**src/rtl/instruction_fetch_pkg.sv**
```systemverilog
// Shared types for the fetch stage: FSM state encoding and the bubble instruction.
package fetch_pkg;
    typedef enum logic [1:0] {FILL, RUN, HALTED} fetch_state_t;
    localparam logic [31:0] NOP_INSTR = 32'h0000_0013;
endpackage

```
**src/rtl/instruction_fetch_if.sv**
```systemverilog
// Fetch <-> datapath/ROM bundle; master is the fetch stage, slave is the datapath and ROM side.
interface instruction_fetch_if #(parameter int AW = 6);
    logic [31:0]   npc_in;
    logic          halt_in;
    logic          stall_in;
    logic [AW-1:0] rom_addr;
    logic [31:0]   rom_q;
    logic [31:0]   instr_out;
    logic [31:0]   pc_out;
    logic          instr_valid;
    logic          halted;
    logic          fault;
    logic [31:0]   fault_addr;
    logic [31:0]   retired;

    modport master (
        input  npc_in, halt_in, stall_in, rom_q,
        output rom_addr, instr_out, pc_out, instr_valid, halted, fault, fault_addr, retired
    );

    modport slave (
        output npc_in, halt_in, stall_in, rom_q,
        input  rom_addr, instr_out, pc_out, instr_valid, halted, fault, fault_addr, retired
    );
endinterface

```
**src/rtl/instruction_fetch_sat_counter.sv**
```systemverilog
// 32-bit saturating event counter; one-cycle update latency, sticks at all-ones, no backpressure.
module sat_counter (
    input  logic        clk,
    input  logic        reset_n,
    input  logic        inc,
    output logic [31:0] count
);
    logic [31:0] count_q;

    always_ff @(posedge clk) begin
        if (!reset_n) begin
            count_q <= '0;
        end else if (inc && (count_q != 32'hFFFF_FFFF)) begin
            count_q <= count_q + 32'd1;
        end
    end

    assign count = count_q;
endmodule

```
**src/rtl/instruction_fetch.sv**
```systemverilog
// Registered PC / ROM fetch stage: one-cycle fetch latency, one FILL bubble after reset.
// Stall holds the current instruction and PC; halt or a bad next-PC stops fetch until reset.
module instruction_fetch
    import fetch_pkg::*;
#(
    parameter int          AW       = 6,
    parameter logic [31:0] RESET_PC = 32'h0000_0000,
    parameter logic [31:0] NOP      = NOP_INSTR
) (
    input  logic                clk,
    input  logic                reset_n,
    instruction_fetch_if.master bus
);
    fetch_state_t state;
    logic [31:0]  pc_q;
    logic [31:0]  fault_addr_q;
    logic         vld_q;
    logic         halted_q;
    logic         fault_q;
    logic         npc_bad;
    logic         retire;
    logic         advance;

    // Addresses beyond the ROM fault instead of wrapping back to word 0.
    assign npc_bad = (bus.npc_in[1:0] != 2'b00) || (bus.npc_in[31:AW+2] != '0);
    assign retire  = (state == RUN) && !bus.stall_in;
    assign advance = retire && !bus.halt_in && !npc_bad;

    // The ROM samples this at the coming edge, so it must already point at the next PC.
    assign bus.rom_addr = !reset_n ? RESET_PC[AW+1:2] :
                          advance  ? bus.npc_in[AW+1:2] :
                                     pc_q[AW+1:2];

    always_ff @(posedge clk) begin
        if (!reset_n) begin
            state        <= FILL;
            pc_q         <= RESET_PC;
            vld_q        <= 1'b0;
            halted_q     <= 1'b0;
            fault_q      <= 1'b0;
            fault_addr_q <= '0;
        end else begin
            case (state)
                FILL: begin
                    state <= RUN;
                    vld_q <= 1'b1;
                end
                RUN: begin
                    if (retire) begin
                        if (bus.halt_in) begin
                            state    <= HALTED;
                            vld_q    <= 1'b0;
                            halted_q <= 1'b1;
                        end else if (npc_bad) begin
                            state        <= HALTED;
                            vld_q        <= 1'b0;
                            halted_q     <= 1'b1;
                            fault_q      <= 1'b1;
                            fault_addr_q <= bus.npc_in;
                        end else begin
                            pc_q <= bus.npc_in;
                        end
                    end
                end
                default: begin
                    state <= HALTED;
                end
            endcase
        end
    end

    sat_counter u_retired (
        .clk     (clk),
        .reset_n (reset_n),
        .inc     (retire),
        .count   (bus.retired)
    );

    assign bus.instr_out   = vld_q ? bus.rom_q : NOP;
    assign bus.pc_out      = pc_q;
    assign bus.instr_valid = vld_q;
    assign bus.halted      = halted_q;
    assign bus.fault       = fault_q;
    assign bus.fault_addr  = fault_addr_q;
endmodule

```
**src/flat_wrapper.sv**
```systemverilog
// flat-port wrapper written by rule: the top's interface ports become plain ports
module instruction_fetch_flat import fetch_pkg::*;
#(
    parameter int          AW       = 6,
    parameter logic [31:0] RESET_PC = 32'h0000_0000,
    parameter logic [31:0] NOP      = NOP_INSTR
)
  (clk, reset_n, bus_npc_in, bus_halt_in, bus_stall_in, bus_rom_q, bus_rom_addr, bus_instr_out, bus_pc_out, bus_instr_valid, bus_halted, bus_fault, bus_fault_addr, bus_retired);
  instruction_fetch_if #(.AW(AW)) bus_i ();
  input  logic clk;
  input  logic reset_n;
  input wire logic [$bits(bus_i.npc_in)-1:0] bus_npc_in;
  input wire logic [$bits(bus_i.halt_in)-1:0] bus_halt_in;
  input wire logic [$bits(bus_i.stall_in)-1:0] bus_stall_in;
  input wire logic [$bits(bus_i.rom_q)-1:0] bus_rom_q;
  output wire logic [$bits(bus_i.rom_addr)-1:0] bus_rom_addr;
  output wire logic [$bits(bus_i.instr_out)-1:0] bus_instr_out;
  output wire logic [$bits(bus_i.pc_out)-1:0] bus_pc_out;
  output wire logic [$bits(bus_i.instr_valid)-1:0] bus_instr_valid;
  output wire logic [$bits(bus_i.halted)-1:0] bus_halted;
  output wire logic [$bits(bus_i.fault)-1:0] bus_fault;
  output wire logic [$bits(bus_i.fault_addr)-1:0] bus_fault_addr;
  output wire logic [$bits(bus_i.retired)-1:0] bus_retired;
  assign bus_i.npc_in = bus_npc_in;
  assign bus_i.halt_in = bus_halt_in;
  assign bus_i.stall_in = bus_stall_in;
  assign bus_i.rom_q = bus_rom_q;
  assign bus_rom_addr = bus_i.rom_addr;
  assign bus_instr_out = bus_i.instr_out;
  assign bus_pc_out = bus_i.pc_out;
  assign bus_instr_valid = bus_i.instr_valid;
  assign bus_halted = bus_i.halted;
  assign bus_fault = bus_i.fault;
  assign bus_fault_addr = bus_i.fault_addr;
  assign bus_retired = bus_i.retired;
  instruction_fetch #(.AW(AW), .RESET_PC(RESET_PC), .NOP(NOP)) u_core (.clk(clk), .reset_n(reset_n), .bus(bus_i));
endmodule
```
**config.mk**
```make
export PLATFORM = ihp-sg13g2
export DESIGN_NAME = instruction_fetch_flat
export DESIGN_NICKNAME = d
export VERILOG_FILES = /design/src/rtl/instruction_fetch_pkg.sv /design/src/rtl/instruction_fetch_if.sv /design/src/rtl/instruction_fetch_sat_counter.sv /design/src/rtl/instruction_fetch.sv /design/src/flat_wrapper.sv
export SDC_FILE = /design/constraint.sdc
export NUM_CORES = 1
export LEC_CHECK = 0
export BUFFER_PORTS_ARGS = -buffer_cell sg13g2_buf_2
export CAP_MARGIN = 10
export CORE_ASPECT_RATIO = 1.25
export CORE_UTILIZATION = 45
export CTS_CLUSTER_SIZE = 7
export DETAILED_ROUTE_END_ITERATION = 10
export HOLD_SLACK_MARGIN = 0.06
export PLACE_DENSITY = 0.74
export SYNTH_ARGS = -nofsm -noshare
export SYNTH_HDL_FRONTEND = slang
export SYNTH_SLANG_ARGS = --single-unit
```
**constraint.sdc**
```tcl
create_clock -name clk -period 3.8 [get_ports clk]
set_input_delay 0.76 -clock clk [delete_from_list [all_inputs] [get_ports clk]]
set_output_delay 0.76 -clock clk [all_outputs]
set_load 0.005 [all_outputs]
```
==> impl_metrics.py, run 1 <==
metrics = {
    "placed_design": {
        "placed_cell_area_sq_um": 11560,
        "hpwl_um": 17670,
        "io_buffers": 204,
        "globalplace.congestion": 0.5815,
    },
    "cells_and_area": {
        "area_delta_synth_final_pct": 36.77,
        "final_nets": 929,
        "antenna_fix_cells": 0,
        "drive_gt1_frac": 0.2632,
        "design_area_final_sq_um": 12370,
    },
    "sta": {
        "setup_total_negative_slack_ns": 0,
        "max_slew_margin": 0.8325,
        "worst_pin_slew_ns": 0.4201,
        "setup_repair_after_global_routing_missed_its_margin": "false",
        "fmax_mhz": 344.4,
        "period_share": 0.7641,
        "hold_viol": 0,
        "layout_min_cycle_time_ns": 2.904,
        "setup_viol": 0,
        "drv_fanout": 1,
        "finClkSkew_ns": 0.003006,
        "maxSlewViolCount": 0,
    },
    "critical_path": {
        "endpoint_of_the_worst_slack_reg_to_reg_timing_path": "u_core.u_retired.count[20]",
        "critical_path_arrival_ns": 2.14,
        "worst_ep_required_time_ns": 3.04,
        "reg2regPathDepth": 6,
        "worst_setup_path_startpoint": "bus_npc_in[30]",
        "crit_fanout": 8,
        "crit_path_end_kind": "primary output",
        "crit-reg2reg-launch": "u_core.u_retired.count[0]",
        "reg2reg_slack_ns": 2.21,
        "critPathCapture": "bus_rom_addr[3]",
        "critPathLaunchType": "primary input",
        "criticalPathCategory": "primary input to primary output",
    },
    "worst_hold_path": {
        "hold-path-cell-count": 1,
        "worstHoldPathType": "flop to flop",
    },
    "cts": {
        "clk-insertion-delay-late_ns": 0.29,
        "cts-buffers-inserted": 17,
        "clk_path_buf_depth": 2,
        "cts-root-buf": "buf_8",
        "cts.clk_slew.worst_paths_ns": 0.03,
        "clock_sinks": 101,
        "cts-resized-gates": 0,
        "cts_hold_buffers": 0,
        "htree_levels": 4,
        "cts_tree": "done",
        "cts.repair_timing.setup_buffer_count": 0,
    },
    "routing": {
        "routed_wirelength_um": 21130,
        "drc": 0,
        "firstDrtPassIters": 4,
        "ant_nets": 0,
        "drt_iter0_markers": 260,
        "detailed_routed_wire_length_on_metal3_um": 9159,
        "routed-wl-metal4_um": 338,
        "wl_per_cell_um": 24.28,
        "num_vias": 4659,
        "via_per_inst": 5.355,
        "wirelength_metal2_um": 11610,
    },
    "synthesis": {
        "synth.largest_area_cell": "dfrbpq_1",
        "avgSynthCellArea_sq_um": 16.87,
        "post-synth-top-count-cell": "dfrbpq_1",
        "synth_common_cells": "dfrbpq_1, and2_1, nand2_1, o21ai_1, nand3_1",
        "synth_largest_type_area_fraction": 0.5470,
        "synthesis.instances": 536,
        "synth.area.top_cells": "dfrbpq_1, and2_1, o21ai_1",
        "postSynth.topFlopCell": "dfrbpq_1",
        "yosysUniqueCellTypes": 30,
        "yosys_warnings": 1,
        "seq_cells_post_synth": 101,
        "syn-cell-area_sq_um": 9045,
        "synth.yosys.seq_area_share": 0.5470,
    },
    "pwr": {
        "leakagePower_nw": 528.1,
        "ir_worst_vdd_mv": 8.454,
        "power_per_cell_area_nw_per_um2": 207.5,
    },
    "die": {
        "dieWidth_um": 161.8,
        "num_rows": 41,
        "floorplan.die_area_sq_um": 31310,
        "initial_utilization": 0.4623,
        "core-area_sq_um": 19560,
        "n_tap_cell": 0,
        "die-height_um": 193.5,
        "io-pin-count": 205,
    },
    "job": {
        "max_cap_viol_count": 0,
    },
    "grt": {
        "overflow": 0,
        "vias_in_the_first_global_route": 4712,
        "grt_first_pass_wirelength_um": 31760,
        "global_route.usage.total": 0.08899,
        "antenna_found_initial": 0,
        "grt_start_max_net_pins": 17,
    },
    "run_status": {
        "failing_checks": "max-fanout violations",
        "status": "complete, but fails checks",
    },
}
layout by cell type, fill, tap and decap left out, drive strengths merged:
cell type | synthesis | layout
or4 | 2 | 2
nand4 | 15 | 15
or3 | 14 | 14
nor3 | 16 | 16
nor2 | 27 | 27
mux2 | 10 | 10
buf | 40 | 263
a21oi | 32 | 32
nand2b | 11 | 11
a22oi | 2 | 2
xnor2 | 1 | 1
nor2b | 2 | 2
dfrbpq | 101 | 101
and4 | 5 | 5
nor4 | 14 | 14
nand3 | 46 | 46
a21o | 1 | 1
tiehi | 1 | 101
o21ai | 49 | 49
nand2 | 61 | 61
nand3b | 3 | 3
and3 | 4 | 4
inv | 10 | 21
and2 | 69 | 69
area by class of cell:
class | count | area [sq um]
fillers | 986 | 7194
flip-flops and latches | 101 | 4948
multi-input cells | 384 | 3671
repair buffers | 246 | 2156
clock buffers | 17 | 749.3
tie cells | 101 | 733.0
clock inverters | 11 | 59.88
inverters | 10 | 54.43
per-layer routing:
layer,track usage,vias up,part of all wire
Metal5,0,-,0.00085
Metal4,0.001027,2,0.016
Metal3,0.1349,69,0.43
Metal2,0.2320,2101,0.55
Metal1,-,2487,-
flip-flops by register name (all words and copies together) (netlist names):
name / flops
u_core.bus.instr_valid: 1
u_core.bus.pc_out: 32
u_core.state: 2
u_core.bus.fault_addr: 32
u_core.bus.fault: 1
u_core.bus.halted: 1
u_core.u_retired.count: 32
worst max-delay path, cell delays in order:
cell	delay, ns
buf_2	0.07
nor4_2	0.15
nand4_1	0.29
nor4_2	0.35
buf_1	0.22
nand2_1	0.12
a21oi_1	0.09
buf_2	0.10
per-stage QoR:
step / hold WS [ns] / cells / worst slack [ns] / util / power [mW]
3_3_place_gp: 0.2628 / 842 / 0.9732 / 0.5909 / 1.621
5_1_grt: 0.2850 / 870 / 0.7393 / 0.6323 / 2.645
4_1_cts: 0.2732 / 870 / 0.8534 / 0.6323 / 2.584
3_5_place_dp: 0.2653 / 842 / 0.8684 / 0.5909 / 1.624
2_1_floorplan: 0.2625 / 636 / 1.426 / - / 1.545
6_report: 0.2696 / 870 / 0.8964 / 0.6323 / 2.567
worst min path at each step:
stage                          startpoint                     to  slack (ns)
finish               u_core.bus.pc_out[8]   u_core.bus.pc_out[8]        0.27
global placement     u_core.bus.pc_out[1]   u_core.bus.pc_out[1]        0.26
CTS                 u_core.bus.pc_out[13]  u_core.bus.pc_out[13]        0.27
floorplan            u_core.bus.pc_out[0]   u_core.bus.pc_out[0]        0.26
global route        u_core.bus.pc_out[18]  u_core.bus.pc_out[18]        0.28
detailed placement  u_core.bus.pc_out[13]  u_core.bus.pc_out[13]        0.27
power breakdown:
part | total (mW) | switching (mW) | internal (mW)
clock | 0.956 | 0.317 | 0.638
combinational | 0.144 | 0.0804 | 0.0636
sequential | 1.47 | 0.00724 | 1.46
cell families after synthesis:
group / count (synthesis) / synth area share
xor gates and xnor gates: 1 / 0.001605
and+or+nand+nor: 289 / 0.2991
buffers and inverters: 50 / 0.04634
other: 1 / 0.0008024
AOI/OAI and AO/OA: 84 / 0.08505
muxes: 10 / 0.02006
DFF: 101 / 0.5470
Note: power is estimated with default switching activity, not from simulation.
==> inputs of run 2 (changes only) <==
--- a/config.mk
+++ b/config.mk
@@ -5,6 +5,7 @@
 export SDC_FILE = /design/constraint.sdc
 export NUM_CORES = 1
 export LEC_CHECK = 0
+export ABC_AREA = 1
 export BUFFER_PORTS_ARGS = -buffer_cell sg13g2_buf_2
 export CAP_MARGIN = 10
 export CORE_ASPECT_RATIO = 1.25
==> constraint.sdc (replaced) <==
create_clock -name clk -period 2.9 [get_ports clk]
set_input_delay 0.58 -clock clk [delete_from_list [all_inputs] [get_ports clk]]
set_output_delay 0.58 -clock clk [all_outputs]
set_load 0.005 [all_outputs]
==> impl_metrics.py, run 2 <==
metrics = {
    "pwr": {
        "total_power_mw": 3.388,
        "power_per_cell_area_nw_per_um2": 274.7,
        "ir_worst_vdd_mv": 7.714,
        "leakagePower_nw": 503.6,
    },
    "run_status": {
        "status": "complete, but fails checks",
        "failing_checks": "max-fanout violations",
    },
    "synthesis": {
        "synth_common_cells": "inv_1, dfrbpq_1, nand2_1, a21oi_1, o21ai_1",
        "postSynth.topFlopCell": "dfrbpq_1",
        "syn-cell-area_sq_um": 8847,
        "avgSynthCellArea_sq_um": 15.47,
        "synthesis.instances": 572,
        "seq_cells_post_synth": 101,
        "post-synth-top-count-cell": "inv_1",
        "yosys_warnings": 1,
        "synth.largest_area_cell": "dfrbpq_1",
        "synth_largest_type_area_fraction": 0.5593,
        "synth.yosys.seq_area_share": 0.5593,
        "yosysUniqueCellTypes": 25,
        "synth.area.top_cells": "dfrbpq_1, a21oi_1, inv_1",
    },
    "grt": {
        "overflow": 0,
        "antenna_found_initial": 0,
        "global_route.usage.total": 0.09155,
        "vias_in_the_first_global_route": 4711,
        "grt_start_max_net_pins": 17,
        "grt_first_pass_wirelength_um": 31690,
    },
    "routing": {
        "routed-wl-metal4_um": 593,
        "routed_wirelength_um": 20970,
        "detailed_routed_wire_length_on_metal3_um": 8885,
        "ant_nets": 0,
        "wirelength_metal2_um": 11490,
        "num_vias": 4619,
        "wl_per_cell_um": 22.69,
        "drc": 0,
        "firstDrtPassIters": 4,
        "drt_iter0_markers": 216,
        "via_per_inst": 4.999,
    },
    "cts": {
        "cts-buffers-inserted": 17,
        "htree_levels": 4,
        "cts-root-buf": "buf_8",
        "clk-insertion-delay-late_ns": 0.30,
        "cts.clk_slew.worst_paths_ns": 0.03,
        "clock_sinks": 101,
        "cts_tree": "done",
        "clk_path_buf_depth": 2,
    },
    "die": {
        "n_tap_cell": 0,
        "dieWidth_um": 160.4,
        "die-height_um": 191.8,
        "core-area_sq_um": 19340,
        "io-pin-count": 205,
        "floorplan.die_area_sq_um": 30760,
        "initial_utilization": 0.4574,
        "num_rows": 41,
    },
    "sta": {
        "layout_min_cycle_time_ns": 2.609,
        "setup_viol": 0,
        "hold_viol": 0,
        "worst_pin_slew_ns": 0.2688,
        "drv_fanout": 1,
        "post-route-worst-setup-slack_ns": 0.2905,
        "finClkSkew_ns": 0.01014,
        "maxSlewViolCount": 0,
        "period_share": 0.8998,
        "setup_repair_after_global_routing_missed_its_margin": "false",
        "max_slew_margin": 0.8928,
        "fmax_mhz": 383.2,
        "setup_total_negative_slack_ns": 0,
    },
    "cells_and_area": {
        "final_nets": 983,
        "n_fill_cell": 1035,
        "seqCellArea_sq_um": 4948,
        "layout.cells.most_common": "buf_2",
        "area_delta_synth_final_pct": 39.40,
        "antenna_fix_cells": 0,
        "design_area_final_sq_um": 12330,
        "final_core_util": 0.6376,
        "drive_gt1_frac": 0.2543,
        "multi_input_area_sq_um": 3016,
        "layout.cells.most_common_list": "buf_2, inv_1, dfrbpq_1, tiehi, nand2_1",
    },
    "critical_path": {
        "worst_setup_path_startpoint": "u_core.u_retired.count[1]",
        "crit-reg2reg-launch": "u_core.u_retired.count[1]",
        "crit_path_end_kind": "flop",
        "critical_path_arrival_ns": 2.78,
        "crit_fanout": 8,
        "critPathLaunchType": "flop",
        "worst_ep_required_time_ns": 3.07,
        "criticalPathCategory": "flop to flop",
    },
    "placed_design": {
        "io_buffers": 204,
        "hpwl_um": 17760,
        "globalplace.congestion": 0.6419,
        "placed_cell_area_sq_um": 11490,
        "dpl_worst_slack_ns": 0.2193,
    },
    "worst_hold_path": {
        "worstHoldPathType": "flop to flop",
        "timing.hold.worst.start": "u_core.bus.pc_out[1]",
    },
    "job": {
        "max_cap_viol_count": 0,
    },
}
[run 2: cell types whose count changed after synthesis, moves of 12 or more]
cell,delta
nand3_1,-28
inv_1,+97
nand2_1,+15
a21oi_1,+43
or3_1,-14
buf_2,-12
and2_1,-68
and3_1,+23
[run 2: cells by family (layout without fill, tap and decap cells)]
group / Yosys count / in the layout / synth area share
and+or+nand+nor: 208 / 208 / 0.2125
buffers and inverters: 141 / 393 / 0.09906
AOI/OAI and AO/OA: 115 / 115 / 0.1185
DFF: 101 / 101 / 0.5593
xor gates and xnor gates: 6 / 6 / 0.009844
other: 1 / 101 / 0.0008203
[run 2: final cells by class]
type	count	area share
sequential	101	0.4012
timing repair buffer	258	0.1820
clock inverter	11	0.004855
multi-input combinational	329	0.2445
inverter	107	0.04723
tie	101	0.05944
clock buffer	17	0.06076
[run 2: power by group]
group / internal [mW] / total (mW) / switching, mW
Sequential: 1.93 / 1.94 / 0.0128
Combinational: 0.0866 / 0.205 / 0.118
Clock: 0.837 / 1.24 / 0.405
Total: 2.85 / 3.39 / 0.536
[run 2: critical path, stage by stage, from the launching register on]
cell and delay [ns]:
dfrbpq_1 0.22, nand3_1 0.14, nor3_2 0.11, nand4_1 0.16
nor3_2 0.12, nand4_1 0.21, nor3_2 0.12, nand4_1 0.21
nor3_2 0.13, nand4_1 0.18, nor3_2 0.15, nand4_1 0.16
buf_1 0.17, buf_1 0.19, nand2b_1 0.09, nand2_1 0.06
a21oi_1 0.07
[run 2: final timing paths]
path                            slack (ns)  depth (start not counted)                        end
worst max register to register        0.29                         16  u_core.u_retired.count[5]
worst min-delay path                  0.28                          1       u_core.bus.pc_out[1]
worst min register to register        0.28                          1       u_core.bus.pc_out[1]
worst max-delay path                  0.29                         16  u_core.u_retired.count[5]
[run 2: through the flow]
stage | std cells | hold WS [ns]
5_1_grt | 924 | 0.2933
2_1_floorplan | 672 | 0.2504
3_3_place_gp | 891 | 0.2635
4_1_cts | 919 | 0.2839
6_report | 924 | 0.2792
3_5_place_dp | 891 | 0.2758
[run 2: timing repair]
item                                    CTS  global route
setup buffers                             0             5
endpoints found under the setup margin    0            13
resized for setup                         0             0
hold buffers                              0             0
[run 2: metal layers]
layer   GRT usage  part of all wire
Metal2     0.2442              0.55
Metal3     0.1356              0.42
Metal4  0.0002993             0.028
Metal5          0                 0
==> inputs of run 3 (changes only) <==
--- a/config.mk
+++ b/config.mk
@@ -13,6 +13,7 @@
 export CTS_CLUSTER_SIZE = 7
 export DETAILED_ROUTE_END_ITERATION = 10
 export HOLD_SLACK_MARGIN = 0.06
+export MAX_ROUTING_LAYER = Metal4
 export PLACE_DENSITY = 0.74
 export SYNTH_ARGS = -nofsm -noshare
 export SYNTH_HDL_FRONTEND = slang
==> impl_metrics.py, run 3 (same netlist as run 2, synthesis figures left out) <==
metrics = {
    "grt": {
        "grt_start_max_net_pins": 17,
        "vias_in_the_first_global_route": 4751,
        "antenna_found_initial": 0,
        "grt_first_pass_wirelength_um": 31790,
        "overflow": 0,
        "global_route.usage.total": 0.1277,
    },
    "cts": {
        "cts-root-buf": "buf_8",
        "cts_tree": "done",
        "clk_path_buf_depth": 2,
        "cts.repair_timing.setup_buffer_count": 0,
        "cts_hold_buffers": 0,
        "cts.clk_slew.worst_paths_ns": 0.03,
        "cts-buffers-inserted": 17,
        "htree_levels": 4,
        "clock_sinks": 101,
        "clk-insertion-delay-late_ns": 0.29,
        "cts-resized-gates": 0,
    },
    "cells_and_area": {
        "layout.cells.most_common_list": "buf_2, inv_1, dfrbpq_1, tiehi, nand2_1",
        "antenna_fix_cells": 0,
        "layout.cells.most_common": "buf_2",
        "n_fill_cell": 1036,
        "design_area_final_sq_um": 12330,
        "final_nets": 982,
        "area_delta_synth_final_pct": 39.31,
        "final_core_util": 0.6372,
        "drive_gt1_frac": 0.2546,
    },
    "worst_hold_path": {
        "worstHoldPathType": "flop to flop",
    },
    "sta": {
        "drv_fanout": 1,
        "setup_viol": 0,
        "layout_min_cycle_time_ns": 2.639,
        "max_slew_margin": 0.8924,
        "period_share": 0.9098,
        "fmax_mhz": 379.0,
        "finClkSkew_ns": 0.005725,
        "maxSlewViolCount": 0,
        "hold_viol": 0,
        "worst_pin_slew_ns": 0.2697,
        "finalHoldWorstSlack_ns": 0.2788,
        "setup_total_negative_slack_ns": 0,
    },
    "routing": {
        "ant_nets": 0,
        "num_vias": 4577,
        "drc": 0,
        "via_per_inst": 4.959,
        "drt_iter0_markers": 264,
        "wl_per_cell_um": 22.72,
        "firstDrtPassIters": 4,
        "routed_wirelength_um": 20970,
    },
    "critical_path": {
        "crit_fanout": 8,
        "crit_path_end_kind": "flop",
        "cp_num_buf_inv": 2,
        "critical_path.max_stage_delay_ns": 0.22,
        "worst_ep_required_time_ns": 3.07,
        "path_delay_family": "simple AND/OR/NAND/NOR gates",
        "criticalPathCategory": "flop to flop",
        "critPathLaunchType": "flop",
        "worstPathCellList": "nand3_1 -> nor3_2 -> nand4_1 -> nor3_2 -> nand4_1 -> nor3_2 -> nand4_1 -> nor3_2 -> nand4_1 -> nor3_2 -> nand4_1 -> buf_1 -> buf_1 -> nand2b_1 -> nand2_1 -> a21oi_1",
        "timing.critical_path.slowest_stage_cell": "dfrbpq_1",
        "critical_path_arrival_ns": 2.81,
    },
    "die": {
        "dieWidth_um": 160.4,
        "io-pin-count": 205,
        "num_rows": 41,
        "floorplan.die_area_sq_um": 30760,
        "core-area_sq_um": 19340,
        "n_tap_cell": 0,
        "initial_utilization": 0.4574,
        "die-height_um": 191.8,
    },
    "placed_design": {
        "hpwl_um": 17760,
        "placed_cell_area_sq_um": 11490,
        "globalplace.congestion": 0.8218,
        "io_buffers": 204,
    },
    "pwr": {
        "leakagePower_nw": 503.9,
        "power_per_cell_area_nw_per_um2": 275.0,
        "total_power_mw": 3.389,
        "ir_worst_vdd_mv": 7.727,
    },
    "run_status": {
        "status": "complete, but fails checks",
        "failing_checks": "max-fanout violations",
    },
    "job": {
        "max_cap_viol_count": 0,
    },
}
## run 3: cell types whose count changed in the layout (fill, tap and decap cells not counted), sizes merged
cell  delta
buf      -1
## run 3: per-layer routing
layer	routed length (um)	vias to the layer above	global-route usage	share of wire
Metal4	540	0	0.0002993	0.026
Metal5	0	-	-	0
Metal3	8895	95	0.1349	0.42
Metal1	-	2497	-	-
Metal2	11540	1985	0.2455	0.55
## run 3: cell type report
type / count / area (sq um) / share of cell area
clock inverter: 11 / 59.88 / 0.004858
tie: 101 / 733.0 / 0.05947
timing repair buffer: 257 / 2237 / 0.1815
multi-input combinational: 329 / 3016 / 0.2447
sequential: 101 / 4948 / 0.4014
inverter: 107 / 582.4 / 0.04725
clock buffer: 17 / 749.3 / 0.06080
## run 3: final timing paths
check                                  from                         to  slack (ns)  depth (start not counted)
setup reg to reg  u_core.u_retired.count[1]  u_core.u_retired.count[5]        0.26                         16
hold / removal         u_core.bus.pc_out[1]       u_core.bus.pc_out[1]        0.28                          1
hold reg to reg        u_core.bus.pc_out[1]       u_core.bus.pc_out[1]        0.28                          1
setup / recovery  u_core.u_retired.count[1]  u_core.u_retired.count[5]        0.26                         16
## run 3: per-stage QoR
stage	setup slack (ns)	cells
finish	0.2615	923
global route	-0.02167	923
CTS	0.2304	919
detailed placement	0.2193	891
global placement	0.3111	891
floorplan	0.7110	672
## run 3: where the power goes
part,switching (mW),internal (mW)
combinational,0.118,0.0866
clock,0.406,0.836
sequential,0.0128,1.93
total,0.537,2.85
